File: config.mk
export PLATFORM = ihp-sg13g2
export DESIGN_NAME = rr_arbiter8_flat
export DESIGN_NICKNAME = d
export VERILOG_FILES = /design/src/rtl/rr_arbiter8_if.sv /design/src/rtl/rr_arbiter8.sv /design/src/flat_wrapper.sv
export SDC_FILE = /design/constraint.sdc
export NUM_CORES = 1
export LEC_CHECK = 0
export BUFFER_PORTS_ARGS = -buffer_cell sg13g2_buf_2
export CORE_MARGIN = 25
export CORE_UTILIZATION = 60
export DETAILED_ROUTE_END_ITERATION = 8
export PLACE_DENSITY = 0.81
export SYNTH_ARGS = -nofsm -noshare
export SYNTH_HDL_FRONTEND = slang
export SYNTH_SLANG_ARGS = --single-unit
File: constraint.sdc
create_clock -name clk -period 3.9 [get_ports clk]
set_input_delay 0.195 -clock clk [delete_from_list [all_inputs] [get_ports clk]]
set_output_delay 0.195 -clock clk [all_outputs]
set_load 0.02 [all_outputs]
File: src/rtl/rr_arbiter8_if.sv
// rr_arbiter8_if: request vector and registered grant bundle between requesters and the arbiter
interface rr_arbiter8_if;
   logic [7:0] req;
   logic [2:0] grant_idx;
   logic       grant_valid;
   logic       expired;
   modport master (output req, input grant_idx, grant_valid, expired);
   modport slave (input req, output grant_idx, grant_valid, expired);
endinterface

File: src/rtl/rr_arbiter8.sv
// rr_arbiter8: eight-way round-robin arbiter with hold-while-requesting and optional max hold time
module rr_arbiter8 #(
   parameter int unsigned MAX_HOLD = 16
) (
   input logic          clk,
   input logic          reset,
   rr_arbiter8_if.slave bus
);
   localparam logic [7:0] HOLD_MAX = 8'(MAX_HOLD);
   localparam bit         LIMITED = (MAX_HOLD != 0);
   typedef enum logic {IDLE, GRANT} state_t;
   state_t     state, state_n;
   logic [2:0] ptr, ptr_n, grant_idx, idx_n, off, sel;
   logic       grant_valid, valid_n, expired, exp_n;
   logic [7:0] hold_cnt, hold_n, rot;
   // rotate so bit 0 is the search start; the lowest set bit is the winner
   always_comb begin
      rot = 8'({bus.req, bus.req} >> ptr);
      off = '0;
      for (int i = 7; i >= 0; i--)
         if (rot[i]) off = 3'(i);
      sel = ptr + off;
   end
   always_comb begin
      state_n = state;
      ptr_n   = ptr;
      idx_n   = grant_idx;
      valid_n = grant_valid;
      hold_n  = hold_cnt;
      exp_n   = 1'b0;
      if (state == IDLE) begin
         if (|bus.req) begin
            state_n = GRANT;
            idx_n   = sel;
            valid_n = 1'b1;
            hold_n  = 8'd1;
            ptr_n   = sel + 3'd1;
         end
      end else if (!bus.req[grant_idx]) begin
         state_n = IDLE;
         valid_n = 1'b0;
      end else if (LIMITED && hold_cnt == HOLD_MAX) begin
         state_n = IDLE;
         valid_n = 1'b0;
         exp_n   = 1'b1;
      end else begin
         hold_n = (hold_cnt == 8'hFF) ? hold_cnt : hold_cnt + 8'd1;
      end
   end
   always_ff @(posedge clk or posedge reset) begin
      if (reset) begin
         state       <= IDLE;
         ptr         <= '0;
         grant_idx   <= '0;
         grant_valid <= 1'b0;
         hold_cnt    <= '0;
         expired     <= 1'b0;
      end else begin
         state       <= state_n;
         ptr         <= ptr_n;
         grant_idx   <= idx_n;
         grant_valid <= valid_n;
         hold_cnt    <= hold_n;
         expired     <= exp_n;
      end
   end
   assign bus.grant_idx   = grant_idx;
   assign bus.grant_valid = grant_valid;
   assign bus.expired     = expired;
endmodule

File: src/flat_wrapper.sv
// flat-port wrapper written by rule: the top's interface ports become plain ports
module rr_arbiter8_flat 
#(
   parameter int unsigned MAX_HOLD = 16
)
  (clk, reset, bus_req, bus_grant_idx, bus_grant_valid, bus_expired);
  rr_arbiter8_if bus_i ();
  input logic clk;
  input logic reset;
  input wire logic [$bits(bus_i.req)-1:0] bus_req;
  output wire logic [$bits(bus_i.grant_idx)-1:0] bus_grant_idx;
  output wire logic [$bits(bus_i.grant_valid)-1:0] bus_grant_valid;
  output wire logic [$bits(bus_i.expired)-1:0] bus_expired;
  assign bus_i.req = bus_req;
  assign bus_grant_idx = bus_i.grant_idx;
  assign bus_grant_valid = bus_i.grant_valid;
  assign bus_expired = bus_i.expired;
  rr_arbiter8 #(.MAX_HOLD(MAX_HOLD)) u_core (.clk(clk), .reset(reset), .bus(bus_i));
endmodule
File: ihp-sg13g2_excerpts/config.mk
# Some lines of ihp-sg13g2/config.mk
# The design's config.mk overrides what is set with ?=.
export DONT_USE_CELLS += \
sg13g2_lgcp_1 \
sg13g2_sighold \
sg13g2_slgcp_1 \
sg13g2_dfrbp_2
export IO_PLACER_V ?= Metal2
export IO_PLACER_H ?= Metal3
export CORE_MARGIN ?= 17.5
export PLACE_DENSITY ?= 0.65
export MIN_ROUTING_LAYER    ?= Metal2
export MAX_ROUTING_LAYER    ?= Metal5
File: ihp-sg13g2_excerpts/tech.lef
# Some lines of ihp-sg13g2/lef/sg13g2_tech.lef
LAYER Metal1
  TYPE ROUTING ;
  DIRECTION HORIZONTAL ;
  PITCH 0.42 ;
  WIDTH 0.16 ;
END Metal1
LAYER Metal2
  TYPE ROUTING ;
  DIRECTION VERTICAL ;
  PITCH 0.48 ;
  WIDTH 0.20 ;
END Metal2
LAYER Metal3
  TYPE ROUTING ;
  DIRECTION HORIZONTAL ;
  PITCH 0.42 ;
  WIDTH 0.20 ;
END Metal3
LAYER Metal4
  TYPE ROUTING ;
  DIRECTION VERTICAL ;
  PITCH 0.48 ;
  WIDTH 0.20 ;
END Metal4
LAYER Metal5
  TYPE ROUTING ;
  DIRECTION HORIZONTAL ;
  PITCH 0.42 ;
  WIDTH 0.20 ;
END Metal5
# Some lines of ihp-sg13g2/lef/sg13g2_stdcell.lef
SITE CoreSite
  CLASS CORE ;
  SIZE 0.48 BY 3.78 ;
END CoreSite
File: ihp-sg13g2_excerpts/setRC.tcl
# Some lines of ihp-sg13g2/setRC.tcl
# Resistance in kohm and capacitance in pF, per um of wire. Final timing uses extracted values instead.
set_layer_rc -layer Metal2 -resistance 2.53519E-03 -capacitance 1.69121E-04
set_layer_rc -layer Metal3 -resistance 1.54329E-03 -capacitance 1.82832E-04
set_layer_rc -layer Metal4 -resistance 6.31424E-04 -capacitance 1.66454E-04
set_layer_rc -layer Metal5 -resistance 6.84051E-04 -capacitance 8.57431E-05
set_wire_rc -signal -resistance 2.07259E-03 -capacitance 1.73072E-04
set_wire_rc -clock -resistance 2.48603E-03 -capacitance 1.44812E-04
File: ihp-sg13g2_excerpts/cells.lib
/* Parts of the Liberty data used for synthesis and timing (excerpt, values as in the source). It
   holds, for a selection of cell families, the type with the most total area after synthesis of run
   1. Some cells of the worst setup path after layout of run 1 are included. Delay tables are given
   for some arcs of that path. Further tables are examples, with their first few index points only.
   Everything else is left out. */
/* ihp-sg13g2/lib/sg13g2_stdcell_typ_1p20V_25C.lib */
library (sg13g2_stdcell_typ_1p20V_25C) {
  delay_model : table_lookup;
  capacitive_load_unit (1,pf);
  leakage_power_unit : "1pW";
  time_unit : "1ns";
  voltage_unit : "1V";
  input_threshold_pct_fall : 50;
  input_threshold_pct_rise : 50;
  nom_temperature : 25;
  nom_voltage : 1.2;
  output_threshold_pct_fall : 50;
  output_threshold_pct_rise : 50;
  slew_lower_threshold_pct_fall : 20;
  slew_lower_threshold_pct_rise : 20;
  slew_upper_threshold_pct_fall : 80;
  slew_upper_threshold_pct_rise : 80;
  operating_conditions (sg13g2_stdcell_typ_1p20V_25C) {
    process : 1;
    temperature : 25;
    voltage : 1.2;
  }
  power_lut_template (POWER_7x7ds1) {
    variable_1 : input_transition_time;
    variable_2 : total_output_net_capacitance;
  }
  lu_table_template (TIMING_DELAY_7x7ds1) {
    variable_1 : input_net_transition;
    variable_2 : total_output_net_capacitance;
  }
  power_lut_template (passive_POWER_7x1ds1) {
    variable_1 : input_transition_time;
  }
  cell (sg13g2_a21oi_2) {
    area : 14.5152;
    pin (Y) {
      direction : "output";
      function : "!((A1*A2)+B1)";
      timing () {
        related_pin : "A2";
        timing_sense : negative_unate;
        timing_type : combinational;
        cell_rise (TIMING_DELAY_7x7ds1) {
          index_1 ("0.0186, 0.0966, 0.174, 0.3294, 0.6408, 1.263, 2.5074");
          index_2 ("0.001, 0.0468, 0.078, 0.1296, 0.216, 0.36, 0.6");
          values ( \
            "0.0509954, 0.185723, 0.276053, 0.425305, 0.674506, 1.09062, 1.78287", \
            "0.0785486, 0.218856, 0.309313, 0.458601, 0.708429, 1.12431, 1.81796", \
            "0.0945351, 0.246691, 0.338073, 0.487466, 0.737381, 1.15398, 1.84574", \
            "0.115043, 0.29586, 0.39299, 0.545452, 0.796008, 1.21197, 1.90491", \
            "0.139365, 0.374467, 0.487033, 0.653668, 0.913164, 1.33236, 2.02566", \
            "0.166534, 0.485578, 0.62723, 0.82579, 1.11708, 1.55978, 2.26214", \
            "0.203125, 0.633946, 0.824522, 1.08217, 1.43557, 1.9471, 2.70491" \
          );
        }
      }
    }
    pin (A1) {
      direction : "input";
      capacitance : 0.00581304;
      rise_capacitance : 0.00575811;
      fall_capacitance : 0.00586796;
    }
    pin (A2) {
      direction : "input";
      capacitance : 0.00608028;
      rise_capacitance : 0.00617136;
      fall_capacitance : 0.0059892;
    }
    pin (B1) {
      direction : "input";
      capacitance : 0.00564011;
      rise_capacitance : 0.00578165;
      fall_capacitance : 0.00549856;
    }
  }
  cell (sg13g2_buf_1) {
    area : 7.2576;
    pin (X) {
      direction : "output";
      function : "A";
      timing () {
        related_pin : "A";
        timing_sense : positive_unate;
        timing_type : combinational;
        cell_rise (TIMING_DELAY_7x7ds1) {
          index_1 ("0.0186, 0.0966, 0.174, 0.3294, 0.6408, 1.263, 2.5074");
          index_2 ("0.001, 0.0234, 0.039, 0.0648, 0.108, 0.18, 0.3");
          values ( \
            "0.0497009, 0.115315, 0.158891, 0.230819, 0.350969, 0.551218, 0.884669", \
            "0.0829743, 0.149228, 0.192875, 0.26469, 0.385024, 0.585176, 0.91895", \
            "0.103788, 0.170779, 0.214343, 0.286279, 0.406452, 0.606907, 0.940268", \
            "0.132908, 0.202704, 0.246186, 0.317797, 0.437829, 0.63809, 0.971759", \
            "0.172056, 0.249008, 0.292117, 0.363637, 0.483223, 0.683356, 1.01661", \
            "0.224761, 0.315172, 0.358203, 0.429152, 0.5489, 0.747993, 1.08054", \
            "0.295565, 0.406667, 0.45348, 0.525325, 0.64542, 0.845755, 1.1786" \
          );
        }
      }
    }
    pin (A) {
      direction : "input";
      capacitance : 0.00226339;
      rise_capacitance : 0.00229273;
      fall_capacitance : 0.00223405;
    }
  }
  cell (sg13g2_dfrbpq_1) {
    area : 48.9888;
    cell_leakage_power : 510.516;
    pin (Q) {
      direction : "output";
      function : "IQ";
    }
    pin (CLK) {
      direction : "input";
      capacitance : 0.00276968;
      rise_capacitance : 0.00296935;
      fall_capacitance : 0.00253673;
      internal_power () {
        rise_power (passive_POWER_7x1ds1) {
          index_1 ("0.0186, 0.0966");
          values ( \
            "0.0110468, 0.0106605" \
          );
        }
      }
    }
    pin (D) {
      direction : "input";
      capacitance : 0.00141962;
      rise_capacitance : 0.00140953;
      fall_capacitance : 0.00142972;
    }
    pin (RESET_B) {
      direction : "input";
      capacitance : 0.00508666;
      rise_capacitance : 0.00509659;
      fall_capacitance : 0.00507838;
    }
    ff (IQ,IQN) {
      clear : "RESET_B'";
      clocked_on : "CLK";
      next_state : "D";
    }
  }
  cell (sg13g2_mux4_1) {
    area : 38.1024;
    cell_leakage_power : 464.975;
    pin (X) {
      direction : "output";
      function : "(A0*(!S0*!S1))+(A1*(S0*!S1))+(A2*(!S0*S1))+(A3*(S0*S1))";
      internal_power () {
        related_pin : "S1";
        rise_power (POWER_7x7ds1) {
          index_1 ("0.0186, 0.0966, 0.174");
          index_2 ("0.001, 0.0234");
          values ( \
            "0.00743647, 0.00773567", \
            "0.00772987, 0.00809227", \
            "0.00800182, 0.00827592" \
          );
        }
      }
    }
    pin (A0) {
      direction : "input";
      capacitance : 0.0027824;
      rise_capacitance : 0.00282588;
      fall_capacitance : 0.00273892;
    }
    pin (A1) {
      direction : "input";
      capacitance : 0.00275974;
      rise_capacitance : 0.00280055;
      fall_capacitance : 0.00271894;
    }
    pin (A2) {
      direction : "input";
      capacitance : 0.00278105;
      rise_capacitance : 0.0028228;
      fall_capacitance : 0.0027393;
    }
    pin (A3) {
      direction : "input";
      capacitance : 0.00284281;
      rise_capacitance : 0.00288339;
      fall_capacitance : 0.00280222;
    }
    pin (S0) {
      direction : "input";
      capacitance : 0.00824878;
      rise_capacitance : 0.00983066;
      fall_capacitance : 0.0066669;
    }
    pin (S1) {
      direction : "input";
      capacitance : 0.00501805;
      rise_capacitance : 0.0050733;
      fall_capacitance : 0.0049628;
    }
  }
  cell (sg13g2_o21ai_1) {
    area : 9.072;
    cell_leakage_power : 126.64;
    pin (Y) {
      direction : "output";
      function : "!((A1+A2)*B1)";
    }
    pin (A1) {
      direction : "input";
      capacitance : 0.00337155;
      rise_capacitance : 0.00346418;
      fall_capacitance : 0.00327892;
    }
    pin (A2) {
      direction : "input";
      capacitance : 0.0033406;
      rise_capacitance : 0.00352754;
      fall_capacitance : 0.00315366;
    }
    pin (B1) {
      direction : "input";
      capacitance : 0.00320963;
      rise_capacitance : 0.00329962;
      fall_capacitance : 0.00311964;
    }
  }
}
### The excerpt's cells in the synthesized netlist of run 1

Cells by type:

| cell type | number | area (sq um) |
|---|---|---|
| dfrbpq_1 | 17 | 832.8 |
| mux4_1 | 8 | 304.8 |
| o21ai_1 | 24 | 217.7 |
| a21oi_2 | 4 | 58.1 |
| buf_1 | 1 | 7.3 |
| types not in the excerpt (26) | 116 | 1264.6 |
| all cells | 170 | 2685.3 |

### Slew, load and delay along the final worst setup path of run 1

Extracted parasitics: loads include the wires, and delays are computed at the effective capacitance, not at the whole load.

| launch | value |
|---|---|
| kind | register to register |
| clock arrival at the launching flip-flop | 0.1908 ns |

Arcs:

| cell type | timing arc | transitions | wire delay to the input (ns) | input transition (ns) | fanout | load (pF) | cell delay (ns) |
|---|---|---|---|---|---|---|---|
| dfrbpq_1 | CLK->Q | rise->rise | 0.0000 | 0.0542 | 7 | 0.0558 | 0.3277 |
| buf_1 | A->X | rise->rise | 0.0021 | 0.2304 | 8 | 0.0473 | 0.2487 |
| mux2_1 | S->X | rise->fall | 0.0004 | 0.1978 | 4 | 0.0151 | 0.2394 |
| a221oi_1 | A1->Y | fall->rise | 0.0001 | 0.0702 | 2 | 0.0084 | 0.1919 |
| nand4_1 | D->Y | rise->fall | 0.0000 | 0.1684 | 1 | 0.0094 | 0.1954 |
| a21oi_2 | A2->Y | fall->rise | 0.0002 | 0.1401 | 6 | 0.0330 | 0.1899 |
| xor2_1 | B->X | rise->rise | 0.0006 | 0.1636 | 1 | 0.0091 | 0.1719 |
| xnor2_1 | B->Y | rise->fall | 0.0001 | 0.1117 | 1 | 0.0043 | 0.0866 |
| o21ai_1 | A2->Y | fall->rise | 0.0000 | 0.0658 | 1 | 0.0029 | 0.0900 |

| at the end point | value |
|---|---|
| arrival time | 1.9360 ns |
| data required time | 3.9662 ns |
| path slack | 2.0302 ns |

==> run_results.csv, run 1 <==
group,metric,value,unit
setup_path,worstPathRequired,3.97,ns
timing,fin_skew,0.00749,ns
clock_network,clockRootBuffer,"buf_2",
routing,vias,1396,
routing,routed-wl-metal3,2.05,mm
setup_path,crit_family,"compound AO/OA/AOI/OAI gates",
setup_path,cp.arrival,1.94,ns
floorplan,dieArea,13700,um^2
routing,drc,0,
timing,finalSetupTns,0,ns
routing,route.metal4.wl,182,um
clock_network,clk_pin_slew,0.05,ns
pwr,leakagePower,108,nW
placed_design,hpwl,3.87,mm
worst_hold_path,hp-class,"input port to async pin",
logic_synthesis,netlist_area,2690,um^2
logic_synthesis,synth-compound-area-share,15.7,%
setup_path,cp_max_fo,8,
timing,setup_viol,0,
logic_synthesis,yosys-top-cells-area,"dfrbpq_1, mux4_1, o21ai_1",
pwr,p_comb_share,55.8,%
final_layout,final_nets,203,
routing,detail-route-antenna-nets,0,
pwr,swShare,38.2,%
timing,fmax,535,MHz
floorplan,nWellTaps,0,
setup_path,end_kind,"flop",
setup_path,crit_buf_inv,1,
pwr,switchingPower,383,uW
pwr,p_int,619,uW
logic_synthesis,synth_cell_types,31,
logic_synthesis,synth-simple-area-share,26.2,%
global_route,grt_pass1_vias,1399,
final_layout,drive_above_1_share,13.9,%
global_route,grt.overflow.total,0,
timing,slew_violations,0,
timing,drv_fanout,0,
final_layout,fill_cells,207,
global_route,grt_max_degree,9,
logic_synthesis,synth_warnings,1,
floorplan,core,4260,um^2
clock_network,post_cts_resize_count,0,
setup_path,slowest_delay,0.33,ns
clock_network,cts_tree,"done",
final_layout,insertedDiodeCount,0,
logic_synthesis,synth_xor_area_share,2.16,%
floorplan,die_w,117,um
global_route,grt_usage,5.33,%
timing,relSlewSlack,86.7,%
setup_path,critical_path_class,"flop to flop",
final_layout,fin_cells,194,
clock_network,numCtsBuffers,5,
timing,period_minus_slack,1.87,ns
setup_path,critPathSlowestCell,"dfrbpq_1",
routing,viasPerCell,7.20,
setup_path,start_kind,"flop",
clock_network,insertion_delay,0.20,ns
routing,drt_wl_total,4.84,mm
timing,worst_hold_slack,0.297,ns
logic_synthesis,yosysMostFrequentCell,"o21ai_1",
placed_design,place_congestion,0.505,
logic_synthesis,yosysTopAreaCell,"dfrbpq_1",
floorplan,die_h,117,um
pwr,p_seq_share,37.3,%
clock_network,postCtsHoldBufs,0,
logic_synthesis,synth_top_area_share,31.0,%
pwr,p_per_area,359,nW/um^2
logic_synthesis,synth_fp_nets,180,
logic_synthesis,seq_area_frac_synth,31.0,%
logic_synthesis,synthCells,170,
global_route,grt_pass1_wl,8.52,mm
timing,rsz0062_at_grt,"false",
pwr,clkPwrFrac,6.9,%
logic_synthesis,synth_ff_type,"dfrbpq_1",
run_status,outcome,"finished clean",
clock_network,clkSinkCount,17,
floorplan,num_io_pins,15,
logic_synthesis,synth_comb_area_leader,"simple AND/OR/NAND/NOR gates",
floorplan,core.rowCount,17,
clock_network,postCtsSetupBuffers,0,
placed_design,dp_cells,186,
clock_network,clock_path_buffers,2,
logic_synthesis,synthMuxAreaShare,17.4,%
flow_run,cap_violations,0,
logic_synthesis,synth_common_cells,"o21ai_1, dfrbpq_1, nand2_1",
clock_network,htreeDepth,2,
floorplan,start_util,63.1,%
timing,tightest_slew,0.332,ns
routing,drtIter0Drc,177,
timing,hold_viol,0,
logic_synthesis,avgSynthCellArea,15.8,um^2
routing,wl_metal2,2.60,mm
pwr,ir_drop,0.00408,V
routing,wl_per_cell,24.9,um
setup_path,cp_cell_sequence,"buf_1 > mux2_1 > a221oi_1 > nand4_1 > a21oi_2 > xor2_1 > xnor2_1 > o21ai_1",
routing,drt_pass1_iterations,4,
final_layout,syn2layout_area_growth,3.78,%
placed_design,io_buffers,14,
logic_synthesis,synth-seq-cells,17,
timing,period_share,47.9,%
global_route,antenna_found_initial,0,
logic make-up (layout without fill, tap and decap cells):
logic type	count (synthesis)	count (layout)
buffers and inverters	16	40
DFF	17	17
and+or+nand+nor	74	74
xor gates and xnor gates	4	4
AOI/OAI and AO/OA	42	42
muxes	17	17
layout make-up:
cell class / count / area [um^2] / share of cell area (%)
Clock buffer: 5 / 45.4 / 1.63
Timing Repair Buffer: 23 / 192 / 6.90
Sequential cell: 17 / 833 / 29.9
Inverter: 9 / 49.0 / 1.76
Multi-Input combinational cell: 137 / 1650 / 59.2
Clock inverter: 3 / 16.3 / 0.586
cells in the final DEF, fill, tap and decap left out:
cell type  instances
or3_2              2
nand2_1           13
or4_1              1
buf_1              9
mux4_1             8
nand2b_1           8
or2_1              1
nor2b_1            5
nand4_1            3
nand3b_1           8
dfrbpq_1          17
buf_2             19
nor2_2             2
nand3_1           12
and2_1             4
nor4_1             3
xnor2_1            2
or3_1              3
a22oi_1            1
inv_1             12
a221oi_1           1
mux2_1             9
a21oi_2            4
a21o_1             3
o21ai_1           24
a21oi_1            9
xor2_1             2
nor3_1             1
nor2_1             8
worst reg2reg max path, delay by kind of cell, from the launching register on:
family | cells | stage delay [ns]
XOR/XNOR | 2 | 0.26
buffers and inverters | 1 | 0.25
multiplexers | 1 | 0.24
flip-flops | 1 | 0.33
AND/OR/NAND/NOR | 1 | 0.20
AO/OA/AOI/OAI | 3 | 0.47
sequential cells by signal, summed over array words and instances (netlist names):
register / flops
u_core.hold_cnt: 8
u_core.bus.expired: 1
u_core.state: 1
u_core.bus.grant_valid: 1
u_core.bus.grant_idx: 3
u_core.ptr: 3
power by group through the flow:
| stage | sequential, mW | clock (mW) | combinational (mW) |
|---|---|---|---|
| 3_5_place_dp | 0.377 | 0 | 0.553 |
| 6_report | 0.374 | 0.0691 | 0.559 |
| 4_1_cts | 0.373 | 0.0714 | 0.555 |
| 3_3_place_gp | 0.374 | 0 | 0.533 |
| 5_1_grt | 0.381 | 0.0795 | 0.622 |
| 2_1_floorplan | 0.364 | 0 | 0.502 |
metal layers:
metal | vias to the layer above | global-route usage, % | part of all wire, %
Metal1 | 693 | - | -
Metal2 | 656 | 14.7 | 54
Metal3 | 47 | 7.51 | 42
Metal4 | 0 | 0.0338 | 3.8
Metal5 | - | 0 | 0
stage by stage:
| stage | utilization (%) | power (mW) | setup WS, ns | area (um^2) |
|---|---|---|---|---|
| floorplan | - | 0.866 | 2.47 | 2690 |
| global placement | 64.0 | 0.906 | 2.13 | 2730 |
| detailed placement | 64.0 | 0.930 | 2.06 | 2730 |
| CTS | 65.5 | 1.00 | 2.04 | 2790 |
| global route | 65.5 | 1.08 | 1.82 | 2790 |
| finish | 65.5 | 1.00 | 2.03 | 2790 |
final timing paths:
path / start / end / slack, ns / cells past startpoint
min in group clk: u_core.hold_cnt[5]$_DFFE_PP0P_ / u_core.hold_cnt[5]$_DFFE_PP0P_ / 0.32 / 1
max in group asynchronous: reset / u_core.hold_cnt[4]$_DFFE_PP0P_ / 3.10 / 4
worst min register to register: u_core.hold_cnt[5]$_DFFE_PP0P_ / u_core.hold_cnt[5]$_DFFE_PP0P_ / 0.32 / 1
worst max register to register: u_core.ptr[1]$_DFFE_PP0P_ / u_core.bus.grant_idx[1]$_DFFE_PP0P_ / 2.03 / 8
worst max-delay path: u_core.ptr[1]$_DFFE_PP0P_ / u_core.bus.grant_idx[1]$_DFFE_PP0P_ / 2.03 / 8
worst min-delay path: reset / u_core.bus.grant_idx[2]$_DFFE_PP0P_ / 0.30 / 2
(Power assumes the default switching activity.)
==> inputs of run 2 (changes only) <==
clock period = 1.93 ns   (was 3.9 ns; I/O delays follow)
==> run_results.csv, run 2 (synthesis results as in run 1) <==
group,metric,value,unit
floorplan,dieArea,13700,um^2
global_route,grt.metal3_usage,7.67,%
clock_network,clock_path_buffers,2,
clock_network,numCtsBuffers,5,
global_route,grt_use_metal4,0.135,%
setup_path,critPathSlowestCell,"dfrbpq_1",
timing,slew_violations,0,
placed_design,io_buffers,14,
routing,drt_pass1_iterations,4,
setup_path,r2r_start,"u_core.ptr[1]$_DFFE_PP0P_",
flow_run,cap_violations,0,
global_route,grt_pass1_wl,8.10,mm
clock_network,postCtsSetupBuffers,0,
setup_path,cp_cell_sequence,"buf_1 > mux4_1 > and2_1 > or3_1 > or2_1 > or3_2 > a21oi_1 > nand3_1 > nand3_1",
final_layout,insertedDiodeCount,0,
timing,worst_hold_slack,0.153,ns
floorplan,num_io_pins,15,
timing,hold_viol,0,
setup_path,start_kind,"flop",
final_layout,syn2layout_area_growth,4.59,%
setup_path,r2r-end,"u_core.bus.grant_idx[2]$_DFFE_PP0P_",
setup_path,path_common_cell,"nand3_1",
final_layout,final_nets,206,
floorplan,core.rowCount,17,
timing,finalSetupTns,0,ns
timing,period_minus_slack,1.74,ns
timing,drv_fanout,0,
clock_network,postCtsHoldBufs,0,
clock_network,insertion_delay,0.19,ns
final_layout,final_common_cell,"o21ai_1",
routing,detail-route-antenna-nets,0,
global_route,metal2_usage,13.2,%
setup_path,r2r_cells,9,
pwr,ir_drop,0.00523,V
routing,vias,1388,
floorplan,core,4260,um^2
setup_path,end_kind,"flop",
global_route,grt_max_degree,9,
floorplan,die_h,117,um
timing,fin_skew,0.00810,ns
timing,relSlewSlack,87.5,%
routing,drtIter0Drc,145,
global_route,grt_usage,5.09,%
placed_design,hpwl,3.95,mm
final_layout,final_cell_mix,"o21ai_1, buf_2, dfrbpq_1",
pwr,p_per_area,729,nW/um^2
routing,wl_per_cell,25.2,um
clock_network,cts_tree,"done",
setup_path,r2r_slack,0.19,ns
final_layout,largestRegisters,"u_core.hold_cnt: 8 flops, u_core.bus.grant_idx: 3 flops, u_core.ptr: 3 flops",
clock_network,clkSinkCount,17,
floorplan,die_w,117,um
run_status,outcome,"finished clean",
final_layout,top_register,"u_core.hold_cnt",
setup_path,worstPathRequired,2.00,ns
routing,viasPerCell,7.05,
setup_path,cp_max_fo,8,
timing,tightest_slew,0.312,ns
timing,setup_viol,0,
setup_path,cp.arrival,1.81,ns
routing,drc,0,
floorplan,start_util,63.1,%
pwr,leakagePower,105,nW
timing,rsz0062_at_grt,"false",
final_layout,drive_above_1_share,13.7,%
global_route,grt_pass1_vias,1289,
clock_network,post_cts_resize_count,0,
floorplan,nWellTaps,0,
global_route,grt-busiest-layer,"Metal2",
setup_path,worstSetupStartpoint,"u_core.ptr[1]$_DFFE_PP0P_",
clock_network,clk_pin_slew,0.06,ns
routing,drt_wl_total,4.96,mm
clock_network,clockRootBuffer,"buf_2",
setup_path,crit_family,"simple AND/OR/NAND/NOR gates",
worst_hold_path,hp-class,"input port to async pin",
setup_path,slowest_delay,0.31,ns
global_route,grt.overflow.total,0,
final_layout,largest_reg_flops,8,
setup_path,crit_buf_inv,1,
placed_design,place_congestion,0.495,
timing,fmax,574,MHz
clock_network,htreeDepth,2,
timing,period_share,90.3,%
global_route,antenna_found_initial,0,
setup_path,critical_path_class,"flop to flop",
run 2: changes by cell type in the layout (fill, tap and decap cells not counted):
cell | previous run | this run
buf_1 | 9 | 12
run 2: worst max-delay path by stage:
stage,endpoint,depth (start not counted)
CTS,u_core.ptr[2]$_DFFE_PP0P_,9
global placement,u_core.bus.grant_idx[2]$_DFFE_PP0P_,9
finish,u_core.bus.grant_idx[2]$_DFFE_PP0P_,9
floorplan,u_core.ptr[2]$_DFFE_PP0P_,9
global route,u_core.bus.grant_idx[2]$_DFFE_PP0P_,9
detailed placement,u_core.ptr[2]$_DFFE_PP0P_,9
run 2: layout make-up:
type / count / area [um^2]
clock buffers: 5 / 45.4
clock inverters: 3 / 16.3
fillers: 219 / 1450
inverters: 9 / 49.0
multi-input cells: 137 / 1650
flip-flops and latches: 17 / 833
repair buffers: 26 / 214
run 2: worst register-to-register path: stages (launching register included):
cell and delay, ns:
dfrbpq_1 0.31, buf_1 0.20, mux4_1 0.23, and2_1 0.11, or3_1 0.16, or2_1 0.12, or3_2 0.19, a21oi_1 0.11
nand3_1 0.11, nand3_1 0.07
run 2: stage by stage:
| step | total power, mW | util [%] | cells | instance area, um^2 | setup slack (ns) |
|---|---|---|---|---|---|
| after floorplan | 1.75 | - | 170 | 2690 | 0.504 |
| after global placement | 1.85 | 64.5 | 189 | 2750 | 0.272 |
| after detailed placement | 1.90 | 64.5 | 189 | 2750 | 0.222 |
| after CTS | 2.04 | 66.0 | 197 | 2810 | 0.193 |
| after global routing | 2.18 | 66.0 | 197 | 2810 | 0.0476 |
| final | 2.05 | 66.0 | 197 | 2810 | 0.187 |
run 2: layer usage:
layer   up-vias  wire (um)
Metal1      693          -
Metal2      636       2540
Metal5        -          0
Metal3       59       2150
Metal4        0        276
run 2: report_power, final:
group	switching, mW	total (mW)	internal [mW]
clock network	0.0831	0.139	0.0562
registers	0.106	0.747	0.641
logic	0.599	1.16	0.561
total	0.789	2.05	1.26
